[config.mk]
export PLATFORM = asap7
export DESIGN_NAME = led_pattern_sched
export DESIGN_NICKNAME = d
export VERILOG_FILES = /design/src/rtl/led_pattern_sched.sv
export SDC_FILE = /design/constraint.sdc
export NUM_CORES = 1
export LEC_CHECK = 0
export ABC_AREA = 1
export BUFFER_PORTS_ARGS = -buffer_cell BUFx4_ASAP7_75t_R
export CAP_MARGIN = 20
export CORE_AREA = 2.5 2.5 11 11.2
export CORNER = TC
export DETAILED_ROUTE_END_ITERATION = 8
export DIE_AREA = 0 0 13.5 13.7
export GPL_TIMING_DRIVEN = 0
export PLACE_DENSITY = 0.59
export SYNTH_ARGS = -nofsm -noshare
export SYNTH_HDL_FRONTEND = slang
export SYNTH_SLANG_ARGS = --single-unit
[constraint.sdc]
# times in ps, capacitances in fF
create_clock -name CLK_1US -period 275 [get_ports CLK_1US]
set_input_delay 27.5 -clock CLK_1US [delete_from_list [all_inputs] [get_ports CLK_1US]]
set_output_delay 27.5 -clock CLK_1US [all_outputs]
set_load 5 [all_outputs]
[src/rtl/led_pattern_sched.sv]
// led_pattern_sched: step timebase, built-in LED pattern sequencer and
// host override arbiter for the 4-bit board LED bank.
// Define LED_SCHED_HOST_EN to build in the host override (HOLD state);
// without it the host ports are ignored and ACK/BUSY are tied low.
module led_pattern_sched #(
  parameter int TICK_DIV = 200000,
  parameter int HOLD_W   = 8
) (
  input  logic              CLK_1US,
  input  logic              SYS_RST,
  input  logic [1:0]        MODE_SEL,
  input  logic              HOST_REQ,
  input  logic [3:0]        HOST_PAT,
  input  logic [HOLD_W-1:0] HOST_HOLD,
  output logic              HOST_ACK,
  output logic              HOST_BUSY,
  output logic              STEP_TICK,
  output logic [3:0]        LEDReg
);

  localparam int               DIV_W    = (TICK_DIV > 1) ? $clog2(TICK_DIV) : 1;
  localparam logic [DIV_W-1:0] DIV_LAST = DIV_W'(TICK_DIV - 1);

`ifdef LED_SCHED_HOST_EN
  typedef enum logic [1:0] {ST_OFF = 2'd0, ST_RUN = 2'd1, ST_HOLD = 2'd2} state_t;
`else
  typedef enum logic {ST_OFF = 1'b0, ST_RUN = 1'b1} state_t;
`endif

  logic [DIV_W-1:0] div_cnt;
  logic [1:0]       mode_q;
  logic [2:0]       idx;
  logic [2:0]       idx_next;
  state_t           state_q;
  state_t           state_next;
  logic [3:0]       led_next;
  logic             mode_change;
  logic             advance;

`ifdef LED_SCHED_HOST_EN
  logic [3:0]        pat_q;
  logic [3:0]        pat_next;
  logic [HOLD_W-1:0] hold_cnt;
  logic [HOLD_W-1:0] hold_next;
  logic              grant;
`endif

  // LED image for a given mode and step index
  function automatic logic [3:0] pattern_of(input logic [1:0] mode, input logic [2:0] step);
    logic [3:0] p;
    p = 4'b0000;
    case (mode)
      2'b01: begin
        case (step[1:0])
          2'd0:    p = 4'b0001;
          2'd1:    p = 4'b1000;
          2'd2:    p = 4'b0100;
          default: p = 4'b0010;
        endcase
      end
      2'b10: p = step[0] ? 4'b0000 : 4'b1111;
      2'b11: begin
        case (step)
          3'd0:    p = 4'b0001;
          3'd1:    p = 4'b0010;
          3'd2:    p = 4'b0100;
          3'd3:    p = 4'b1000;
          3'd4:    p = 4'b0100;
          default: p = 4'b0010;
        endcase
      end
      default: p = 4'b0000;
    endcase
    return p;
  endfunction

  // Index of the last step of each pattern; idx wraps to 0 after it
  function automatic logic [2:0] last_of(input logic [1:0] mode);
    logic [2:0] l;
    case (mode)
      2'b01:   l = 3'd3;
      2'b10:   l = 3'd1;
      2'b11:   l = 3'd5;
      default: l = 3'd0;
    endcase
    return l;
  endfunction

  // Free-running step divider, 0..TICK_DIV-1
  always_ff @(posedge CLK_1US) begin
    if (SYS_RST) begin
      div_cnt <= '0;
    end else if (div_cnt == DIV_LAST) begin
      div_cnt <= '0;
    end else begin
      div_cnt <= div_cnt + DIV_W'(1);
    end
  end

  assign STEP_TICK = (div_cnt == DIV_LAST);

  // Next state, step index and LED image; the LED register is loaded from
  // the post-edge view (MODE_SEL becomes mode_q) so changes show one cycle later
  always_comb begin
    mode_change = (MODE_SEL != mode_q);
    state_next  = (MODE_SEL == 2'b00) ? ST_OFF : ST_RUN;
    idx_next    = idx;
    led_next    = 4'b0000;
    advance     = (state_q == ST_RUN) && STEP_TICK;
`ifdef LED_SCHED_HOST_EN
    grant     = 1'b0;
    pat_next  = pat_q;
    hold_next = hold_cnt;
    if (state_q == ST_HOLD) begin
      // Stay in HOLD unless the count is exhausted on a tick
      if (!(STEP_TICK && (hold_cnt == '0))) begin
        state_next = ST_HOLD;
        if (STEP_TICK) begin
          hold_next = hold_cnt - HOLD_W'(1);
        end
      end
    end else if (HOST_REQ) begin
      // Grant beats a coincident tick: no idx advance, no decrement
      grant      = 1'b1;
      state_next = ST_HOLD;
      pat_next   = HOST_PAT;
      hold_next  = HOST_HOLD;
      advance    = 1'b0;
    end
`endif
    if (mode_change) begin
      idx_next = 3'd0;
    end else if (advance) begin
      idx_next = (idx == last_of(mode_q)) ? 3'd0 : idx + 3'd1;
    end
    case (state_next)
      ST_RUN:  led_next = pattern_of(MODE_SEL, idx_next);
`ifdef LED_SCHED_HOST_EN
      ST_HOLD: led_next = pat_next;
`endif
      default: led_next = 4'b0000;
    endcase
  end

  // State, mode, step index and LED registers
  always_ff @(posedge CLK_1US) begin
    if (SYS_RST) begin
      state_q <= ST_OFF;
      mode_q  <= 2'b00;
      idx     <= 3'd0;
      LEDReg  <= 4'b0000;
    end else begin
      state_q <= state_next;
      mode_q  <= MODE_SEL;
      idx     <= idx_next;
      LEDReg  <= led_next;
    end
  end

`ifdef LED_SCHED_HOST_EN
  // Override pattern, remaining hold steps and the one-cycle grant pulse
  always_ff @(posedge CLK_1US) begin
    if (SYS_RST) begin
      pat_q    <= 4'b0000;
      hold_cnt <= '0;
      HOST_ACK <= 1'b0;
    end else begin
      pat_q    <= pat_next;
      hold_cnt <= hold_next;
      HOST_ACK <= grant;
    end
  end

  assign HOST_BUSY = (state_q == ST_HOLD);
`else
  logic host_unused;
  assign host_unused = ^{HOST_REQ, HOST_PAT, HOST_HOLD};
  assign HOST_ACK    = 1'b0;
  assign HOST_BUSY   = 1'b0;
`endif

endmodule
# After elaboration in Yosys (flattened, before gate mapping)
# Index checks and enable logic that the tools add are counted.
[op_classes]
div_mod_pow = 0
mul = 0
bitwise_logic = 0
mux = 11
shifts = 0
n_reduce_logical = 7
n_addsub = 2
eq_ne = 14
order_cmp = 0
[ops]
columns = ["op", "count"]
rows = [
  ["$pmux W4 S3", 3],
  ["$add A18 B1 Y18 const B", 1],
  ["$eq A18 B18 Y1 const B", 1],
  ["$mux W3", 5],
  ["$eq A2 B2 Y1 const B", 5],
  ["$pmux W3 S3", 1],
  ["$eq A2 B1 Y1 const B", 3],
  ["$eq A3 B2 Y1 const B", 2],
  ["$reduce_or A2 Y1", 3],
  ["$logic_not A2 Y1", 2],
  ["$mux W4", 1],
  ["$add A3 B1 Y3 const B", 1],
  ["$eq A3 B3 Y1", 1],
  ["$eq A3 B3 Y1 const B", 1],
  ["$logic_not A3 Y1", 1],
  ["$ne A2 B2 Y1", 1],
  ["$logic_and A1 B1 Y1", 1],
  ["$mux W1", 1],
]
[word_totals]
latch_bits = 0
mem_bits_ro = 0
ram_bits = 0
input_bits = 17
reg_bits = 28
output_inout_bits = 7
mem_count = 0

# Longest topological paths before layout
# Gate-level depths: netlist of run 1.
[logic_depth]
depth_word = 12
mapped_depth = 13

# Least setup slack after synthesis of run 1
# Ideal clock, no wire load.
[synth_path]
kind = "register to register"
startpoint = "reg div_cnt[10]"
endpoint = "reg LEDReg[1]"
path_stages_with_launch = 13
path_slack_ps = -18.5
setup_time_ps = 20.9
synth_period_minus_slack_ps = 293.5
t_arrival_ps = 272.5
path_buffers = 0
path_cell_list = "DFFHQNx1 > NOR2x2 > NAND3x2 > NOR2x2 > INVx2 > NOR2x2 > AOI21x1 > INVx2 > NAND2x2 > NOR2x2 > INVx2 > NAND2x1 > AOI21x1"
[synth_via]
elab_chain_cells = 8
word_cells_on_any_way = 16
classes_between = "6 x eq/ne; 6 x mux; 4 x reduce/logical"
[synth_lines]
columns = ["element", "line", "source"]
rows = [
  ["start, declared", "30", "logic [DIV_W-1:0] div_cnt;"],
  ["start signal, assigned", "96", "div_cnt <= div_cnt + DIV_W'(1);"],
  ["$eq A18 B18 Y1 (*)", "100", "assign STEP_TICK = (div_cnt == DIV_LAST);"],
  ["$logic_and A1 B1 Y1 (*)", "109", "advance = (state_q == ST_RUN) && STEP_TICK;"],
  ["$mux W3 (*)", "133", "end else if (advance) begin"],
  ["$mux W3 (*)", "131", "if (mode_change) begin"],
  ["$eq A3 B3 Y1 / $eq A3 B2 Y1 (equally long branches)", "63", "case (step)"],
  ["$reduce_or A2 Y1 (no source line)", "n/a", ""],
  ["$pmux W4 S3", "63", ""],
  ["$pmux W4 S3 (*)", "52", "case (mode)"],
  ["end signal, assigned", "156", "LEDReg <= led_next;"],
  ["end, declared", "18", "output logic [3:0] LEDReg"],
]
# Every way passes the cells marked *; elsewhere a longest branch is shown, timed or not.
# A chain may end at the register's enable or synchronous reset.

# Worst setup path after layout of run 1
[layout_path]
startpoint = "reg div_cnt[12]"
endpoint = "reg LEDReg[0]"
# Same word-level chain as after synthesis.

==> results of run 1 <==
==> cell families (layout without fill, tap and decap cells) <==
family | after synthesis | in the layout
AO/OA/AOI/OAI | 37 | 37
flip-flops | 28 | 28
buffers and inverters | 51 | 106
XOR/XNOR | 7 | 7
AND/OR/NAND/NOR | 108 | 108
other | 1 | 2
==> sequential cells by signal, indices dropped and copies added, names as in the netlist <==
name	cells
LEDReg	4
idx	3
mode_q	2
state_q	1
div_cnt	18
==> how the worst max path moves through the flow <==
stage,from,endpoint,slack [ps]
after floorplan,div_cnt[0],div_cnt[16],-11
after global placement,div_cnt[0],div_cnt[16],-28
after detailed placement,div_cnt[0],div_cnt[16],-27
after CTS,div_cnt[10],LEDReg[0],-31
after global routing,div_cnt[12],LEDReg[0],-38
final,div_cnt[12],LEDReg[0],-21
==> worst max-delay path, stage by stage, from the launching register on <==
cell and delay [ps]:
DFFHQNx1 75, AND2x2 34, NAND2x2 13, NOR2x1 13, NAND2x1 21, BUFx3 24
NOR3x1 11, NAND2x1 19, OAI21x1 20, NOR2x1 20, OAI21x1 13, AOI21x1 13
==> cell usage after synthesis, drive strengths merged <==
library cell	number	share of area
AND2	8	0.025
AND3	11	0.039
AO21	5	0.016
AOI21	21	0.089
BUF	7	0.024
DFFHQN	28	0.30
INV	44	0.077
NAND2	33	0.11
NAND3	5	0.039
NOR2	43	0.16
NOR3	3	0.017
OA21	1	0.0037
OAI21	10	0.042
OR3	5	0.016
TIELO	1	0.0016
XNOR2	3	0.017
XOR2	4	0.023
==> cells in the final DEF, fill, tap and decap left out, types with 4 or more instances in the layout <==
cell,n
AO21x1,5
AND2x2,4
NAND2x2,8
AND2x4,4
BUFx6f,11
NOR2x2,11
BUFx2,9
NAND2x1,25
AND3x1,10
DFFHQNx1,27
XOR2x2,4
BUFx4,6
NOR2x1,32
BUFx3,35
AOI21x1,21
OAI21x1,10
INVx1,29
INVx2,13
OR3x1,4
==> layout make-up <==
class,count,area (µm²)
inverter,44,2.17
fill,369,35.2
clock inverter,1,0.0729
timing repair buffer,51,4.99
sequential,28,8.18
buffer,7,0.729
tap,62,1.81
multi-input combinational,152,17.0
clock buffer,3,0.219
tie,2,0.0875
==> through the flow <==
step | hold WS (ps) | setup slack (ps) | utilization | setup TNS [ps] | area [µm²]
2_1_floorplan | 33.0 | -10.6 | - | -46.6 | 27.8
3_3_place_gp | 62.4 | -28.4 | 0.430 | -159 | 30.3
3_5_place_dp | 62.9 | -27.5 | 0.430 | -168 | 30.3
4_1_cts | 4.46 | -30.8 | 0.477 | -248 | 33.7
5_1_grt | 5.56 | -38.0 | 0.501 | -369 | 35.3
6_report | 5.71 | -21.1 | 0.501 | -91.0 | 35.3
==> per-layer routing <==
layer	global-route usage	part of all wire	up-vias
M5	0.00746	0.027	0
M4	0.00906	0.030	10
M7	0	0	-
M1	-	-	812
M2	0.0624	0.41	939
M6	0	0	0
M3	0.0638	0.54	30
==> repair_timing <==
action,4_1_cts,5_1_grt
endpoints found under the setup margin,20,24
setup buffers,29,12
endpoints found under the hold margin,5,0
pin swaps,23,14
resized for setup,4,12
cloned,1,0
hold buffers,2,0
==> power by group <==
part / total [µW] / switching [µW] / internal, µW
clock: 50.5 / 37.5 / 13.0
combinational: 36.8 / 21.1 / 15.6
sequential: 123 / 1.57 / 122
==> flow_summary.toml, run 1 <==
[place]
io_buffer_count = 7
place_congestion = 0.549
hpwlAfterDp_um = 326
dp.cells = 302

[die]
die_h_um = 13.7
pin_count = 24
initial_core_util = 0.392
rows = 31
core_area_um2 = 70.5
fp.dieW_um = 13.5
dieArea_um2 = 185

[cts]
cts_tree = "done"
ctsRootBufferMaster = "BUFx2"
clk_pin_slew_ps = 51
h-tree-depth = 1
insertion_delay_ps = 54
cts_max_path_buffers = 2
clock_sinks = 28
cts_buffers = 3

[layout]
fin_nets = 306
stdcell_count = 350
drive_gt1_frac = 0.406
antenna_cells = 0
syn_to_final_growth_pct = 27.7

[drt]
antenna_left = 0
wl_m4_um = 13
route.detailed.drc = 0
wl_per_cell_um = 1.25
vias = 1791
viasPerCell = 5.12
dr.pass1.iters = 2
m3_length_um = 234
totalWireLength_um = 437
wirelength_m2_um = 177
drt-initial-drc-count = 11

[sta]
finalSetupViolations = 8
rsz0062_at_grt = "true"
hold_violations = 0
slew_headroom = 0.840
clock_skew_ps = 6.80
tightest_slew_ps = 51.3
finalMaxSlewViolations = 0
fin_ws_ps = -21.1
fin_crit_sh = 1.08
max_freq_mhz = 3380
period_minus_slack_ps = 296

[grt]
grt_start_max_net_pins = 17
grt_pass1_vias = 1739
grt_pass1_wl_um = 737
overflow = 0
grt_use_total = 0.0298

[synthesis]
ys_warn_count = 1
synth_sequential_area_ratio = 0.295
synth_cell_types = 26
synth_seq_cells = 28
netlist_instances = 232
synthAdderAreaFrac = 0
avgSynthCellArea_um2 = 0.119
synth-simple-area-share = 0.411
synth_compound_area_frac = 0.150
synth_xor_xnor_area_share = 0.0406
netlist_area_um2 = 27.6
synth_comb_area_leader = "simple AND/OR/NAND/NOR gates"

[pwr]
power_leakage_uw = 0.0356
p_per_area_nw_per_um2 = 5960
peakVddDrop_uv = 2810
p_total_uw = 210

[setup_path]
endpoint_kind = "register"
required_ps = 313
reg2reg_depth = 11
timing.rr.end = "LEDReg[0]"
rrSetupSlack_ps = -21
r2r_start = "div_cnt[12]"
cp-start-kind = "register"
path_max_fanout = 5
worst_ep_arrival_time_ps = 335
worstSetupPathType = "reg2reg"

[status]
failed_checks = "setup timing"
status = "finished, violations left"

[worst_hold_path]
hold_end = "mode_q[0]"
hp-class = "in2reg"
min-delay-start = "MODE_SEL[0]"
whs_path_depth = 3

[job]
cap_viol_max_count = 0
(Power assumes the default switching activity.)
==> inputs of run 2 (changes only) <==
CELL_PAD_IN_SITES_DETAIL_PLACEMENT = 1   (was not set)
CELL_PAD_IN_SITES_GLOBAL_PLACEMENT = 2   (was not set)
CORE_AREA = 2.5 2.5 11.7 11.9   (was 2.5 2.5 11 11.2)
DIE_AREA = 0 0 14.2 14.4   (was 0 0 13.5 13.7)
PLACE_DENSITY = 0.77   (was 0.59)
TNS_END_PERCENT = 10   (was not set)
==> run 2 against run 1 <==
Net effect: the flow still finishes with violations (setup timing); clock-buffer cell count unchanged; core utilization down 10 points; die area up 11%; flip-flop and latch count unchanged; first-iteration DRC count unchanged; wire length up 3.0%; clock skew down 0.61 ps; register-to-register slack better by 2 ps; setup slack better by 2.4 ps; critical endpoint is now div_cnt[16]; largest cell class unchanged.
==> flow_summary.toml, run 2 (synthesized netlist as in run 1, its figures left out) <==
[cts]
clock_sinks = 28
cts_max_path_buffers = 2
h-tree-depth = 1
cts_tree = "done"
cts_buffers = 3
insertion_delay_ps = 56
clk_pin_slew_ps = 55
ctsRootBufferMaster = "BUFx2"

[setup_path]
cp_cell_sequence = "NOR2x2, NAND2x2, NOR2x2, AND3x4, NAND3x2, INVx2, NAND2x2, NOR2x1, AO21x1, NOR2x2"
required_ps = 324
worstSetupPathType = "reg2reg"
path_delay_family = "simple AND/OR/NAND/NOR gates"
path_buf_inv = 1
crit_slowest_cell = "DFFHQNx1"
cp_slowest_stage_delay_ps = 75
endpoint_kind = "register"
worst_ep_arrival_time_ps = 343
cp_common_cell = "NOR2x2"
cp-start-kind = "register"
path_max_fanout = 5

[sta]
slew_headroom = 0.828
period_minus_slack_ps = 294
tightest_slew_ps = 55.0
fin_ws_ps = -18.7
rsz0062_at_grt = "true"
hold_violations = 0
clock_skew_ps = 6.19
finalMaxSlewViolations = 0
max_freq_mhz = 3400
fin_crit_sh = 1.07
finalSetupViolations = 15

[layout]
reg_top3 = "div_cnt x18, LEDReg x4, idx x3"
regMostFlops = "div_cnt"
fin_nets = 288
fill_cells = 554
drive_gt1_frac = 0.381
largest_register_ffs = 18
final_area_um2 = 33.3
syn_to_final_growth_pct = 20.4
antenna_cells = 0
final_common_cell = "NOR2x1"
mostFrequentLayoutCells = "31 x NOR2x1, 27 x DFFHQNx1, 27 x NAND2x1"

[status]
failed_checks = "setup timing"
status = "finished, violations left"

[die]
dieArea_um2 = 204
initial_core_util = 0.330
pin_count = 24
die_h_um = 14.4
rows = 34
core_area_um2 = 83.8
fp.dieW_um = 14.2

[drt]
vias = 1729
route.detailed.drc = 0
dr.pass1.iters = 3
wl_per_cell_um = 1.33
totalWireLength_um = 450
antenna_left = 0
drt-initial-drc-count = 11
viasPerCell = 5.12

[place]
place_congestion = 0.528
io_buffer_count = 7
postPlaceCellArea_um2 = 30.4
hpwlAfterDp_um = 359

[grt]
grt_pass1_wl_um = 754
grt_pass1_vias = 1818
grt_start_max_net_pins = 17
overflow = 0
grt_use_total = 0.0280

[pwr]
p_total_uw = 211
p_per_area_nw_per_um2 = 6330
peakVddDrop_uv = 1790
power_leakage_uw = 0.0311

[job]
cap_viol_max_count = 0

[worst_hold_path]
hp-class = "in2reg"
==> run 2: changes by cell type in the layout (fill, tap and decap cells not counted), sizes merged <==
cell / delta
BUF: -18
==> run 2: final timing paths <==
check	from	to	slack, ps	cells past startpoint
min reg2reg	div_cnt[14]	div_cnt[14]	60	1
max reg2reg	div_cnt[0]	div_cnt[16]	-19	10
max	div_cnt[0]	div_cnt[16]	-19	10
min	MODE_SEL[0]	mode_q[0]	3	3
==> run 2: layout make-up <==
class / count / area (µm²) / area share
Clock inverter: 1 / 0.0729 / 0.00219
Timing Repair Buffer: 33 / 3.03 / 0.0911
Tie cell: 2 / 0.0875 / 0.00263
Sequential cell: 28 / 8.18 / 0.246
Buffer: 7 / 0.729 / 0.0219
Tap cell: 68 / 1.98 / 0.0596
Inverter: 44 / 2.22 / 0.0666
Clock buffer: 3 / 0.219 / 0.00657
Multi-Input combinational cell: 152 / 16.8 / 0.504
==> run 2: power by group <==
| part | total, µW | internal, µW | switching [µW] |
|---|---|---|---|
| clock network | 54.0 | 13.1 | 40.9 |
| registers | 123 | 122 | 1.70 |
| logic | 33.3 | 13.1 | 20.1 |
==> run 2: layer usage <==
layer	up-vias	routed length, µm	global-route usage
M3	18	242	0.0627
M7	-	0	0
M5	0	10	0.00679
M2	923	185	0.0549
M6	0	0	0
M1	776	-	-
M4	12	11	0.00942
==> run 2: worst reg2reg max path, delay by kind of cell, from the launching register on <==
kind	cells	stage delay [ps]
AND/OR/NAND/NOR	8	168
flip-flops	1	75
AO/OA/AOI/OAI	1	30
buffers and inverters	1	13
==> run 2: per-stage QoR <==
step | hold slack [ps] | std cells | worst slack, ps | setup TNS [ps] | utilization
after floorplan | 33.0 | 233 | -10.6 | -61.3 | -
after global placement | 62.5 | 308 | -28.9 | -218 | 0.363
after detailed placement | 61.9 | 308 | -31.0 | -248 | 0.363
after CTS | 1.73 | 334 | -21.3 | -198 | 0.391
after global routing | 3.40 | 338 | -31.6 | -357 | 0.397
final | 3.34 | 338 | -18.7 | -129 | 0.397
==> run 2: repair_timing <==
item | in CTS | in global routing
resized for setup | 6 | 7
setup endpoints to repair | 20 | 21
endpoints found under the hold margin | 5 | 0
pin swaps | 19 | 9
setup buffers | 20 | 4
hold buffers | 2 | 0
==> inputs of run 3 (changes only) <==
ABC_AREA = not set   (was 1)
CORE_AREA = 2.5 2.5 10.6 10.8   (was 2.5 2.5 11.7 11.9)
CTS_CLUSTER_DIAMETER = 8   (was not set)
DIE_AREA = 0 0 13.1 13.3   (was 0 0 14.2 14.4)
==> run 3 against run 2 <==
Net effect: global-route usage grew 0.068 points; synthesized area shrank 24%; clock-buffer cell count is the same; final cell count shrank 26%; sequential share of layout area grew 8.1 points; cell area shrank 25%; critical path depth shrank 2; largest power group unchanged; the flow still finishes with violations (setup timing); register-to-register slack lost 61 ps.
==> flow_summary.toml, run 3 <==
[status]
status = "finished, violations left"
failed_checks = "setup timing"

[worst_hold_path]
hold_end = "mode_q[0]"
whs_path_depth = 2
hp-class = "in2reg"
min-delay-start = "MODE_SEL[0]"

[die]
rows = 30
initial_core_util = 0.324
core_area_um2 = 65.2
dieArea_um2 = 174
pin_count = 24
fp.dieW_um = 13.1
die_h_um = 13.3

[grt]
grt_use_total = 0.0286
grt_pass1_wl_um = 675
grt_start_max_net_pins = 15
grt_pass1_vias = 1468
overflow = 0

[place]
hpwlAfterDp_um = 304
dp.cells = 237
io_buffer_count = 7
place_congestion = 0.533
postPlaceCellArea_um2 = 23.6

[synthesis]
synth_area_leaders = "DFFHQNx1 39%, AND2x2 6.6%, AND3x1 6.2%"
synth_most_common_cell = "DFFHQNx1"
synth_cell_types = 26
avgSynthCellArea_um2 = 0.125
synth_top_area_frac = 0.387
async_reset_ff_frac = 0
synth_seq_cells = 28
ys_warn_count = 1
synth_sequential_area_ratio = 0.387
netlist_area_um2 = 21.1
synthFlopType = "DFFHQNx1"
netlist_instances = 169
yosys.area.top_type = "DFFHQNx1"
synthTopCellsByCount = "28 x DFFHQNx1, 26 x INVx1, 16 x AND2x2, 15 x AND3x1"

[sta]
slew_headroom = 0.813
max_freq_mhz = 2820
period_minus_slack_ps = 354
finalMaxSlewViolations = 0
fin_ws_ps = -79.3
clock_skew_ps = 5.31
fin_crit_sh = 1.29
fin_tns_setup_ps = -825
finalSetupViolations = 19
hold_violations = 0
rsz0062_at_grt = "true"
tightest_slew_ps = 59.9

[setup_path]
reg2reg_depth = 8
cp-start-kind = "register"
required_ps = 331
endpoint_kind = "register"
worstSetupPathType = "reg2reg"
r2r_start = "div_cnt[1]"
rrSetupSlack_ps = -79
path_max_fanout = 9
timing.rr.end = "LEDReg[1]"
worst_ep_arrival_time_ps = 410

[drt]
dr.pass1.iters = 3
vias = 1462
viasPerCell = 5.82
drt-initial-drc-count = 68
route.detailed.drc = 0
antenna_left = 0
wl_per_cell_um = 1.57
totalWireLength_um = 395

[pwr]
peakVddDrop_uv = 2170
p_per_area_nw_per_um2 = 7740
power_leakage_uw = 0.0232
internal-power_uw = 145
power_switching_uw = 48.2
seq_power_share = 0.638
combPwrFrac = 0.123
power_frac_clock = 0.239
p_total_uw = 194
power_switching_share = 0.249

[layout]
final_area_um2 = 25.0
largest_register_ffs = 18
final_common_cell = "DFFHQNx1"
stdcell_count = 251
reg_top3 = "div_cnt x18, LEDReg x4, idx x3"
drive_gt1_frac = 0.346
antenna_cells = 0
regMostFlops = "div_cnt"
syn_to_final_growth_pct = 18.5
mostFrequentLayoutCells = "28 x DFFHQNx1, 26 x INVx1, 16 x AND2x2"
fin_nets = 210
finish.utilization = 0.384

[cts]
clk_pin_slew_ps = 47
ctsRootBufferMaster = "BUFx2"
cts_hold_buf = 0
cts_max_path_buffers = 2
cts_buffers = 3
insertion_delay_ps = 52
h-tree-depth = 1
cts_tree = "done"
clock_sinks = 28

[job]
cap_viol_max_count = 0
[run 3: through the flow]
step	hold WS, ps	setup WS, ps
final	4.45	-79.3
after global routing	3.16	-89.8
after CTS	4.34	-82.8
after detailed placement	66.7	-109
after global placement	65.4	-106
after floorplan	35.4	-89.0
[run 3: critical path: stages, from the launching register on]
cell	delay [ps]
DFFHQNx1	62
OR5x1	61
OR5x1	48
OR4x1	44
OR2x2	27
AO21x1	23
BUFx6f	22
AO33x2	41
OR3x1	29
[run 3: logic make-up after synthesis]
logic type	synth area share
other	0.00207
AO/OA/AOI/OAI	0.0808
flip-flops	0.387
AND/OR/NAND/NOR	0.381
XOR/XNOR	0.0684
buffers and inverters	0.0815
[run 3: routing by layer]
layer  vias up  wire length [µm]  part of all wire  track usage
M7           -                 0                 0            0
M6           0                 0                 0            0
M5           0                 6             0.015      0.00413
M4           7                19             0.048       0.0114
M3          34               207              0.52       0.0620
M2         804               162              0.41       0.0598
M1         617                 -                 -            -
[run 3: area by class of cell]
class / instances / area [µm²]
fillers: 425 / 40.2
flip-flops and latches: 28 / 8.16
inverters: 26 / 1.14
clock buffers: 3 / 0.219
plain buffers: 7 / 0.656
multi-input cells: 107 / 11.3
repair buffers: 18 / 1.75
tie cells: 2 / 0.0875
well taps: 60 / 1.75
[run 3: worst max-delay path by stage]
stage | cells past startpoint | to | from
5_1_grt | 8 | LEDReg[1] | div_cnt[3]
3_5_place_dp | 7 | LEDReg[3] | div_cnt[0]
3_3_place_gp | 7 | LEDReg[3] | div_cnt[0]
6_report | 8 | LEDReg[1] | div_cnt[1]
2_1_floorplan | 7 | div_cnt[17] | div_cnt[0]
4_1_cts | 8 | LEDReg[1] | div_cnt[3]
[run 3: power groups by stage]
stage	registers, µW	logic (µW)	clock network [µW]
2_1_floorplan	130	16.8	0
3_3_place_gp	130	20.7	0
3_5_place_dp	130	21.0	0
4_1_cts	123	23.9	47.0
5_1_grt	124	25.0	50.4
6_report	123	23.7	46.3
[run 3: repair_timing]
action,CTS,global route
resized for setup,5,1
setup buffers,8,3
endpoints found under the setup margin,21,19
pin swaps,7,9
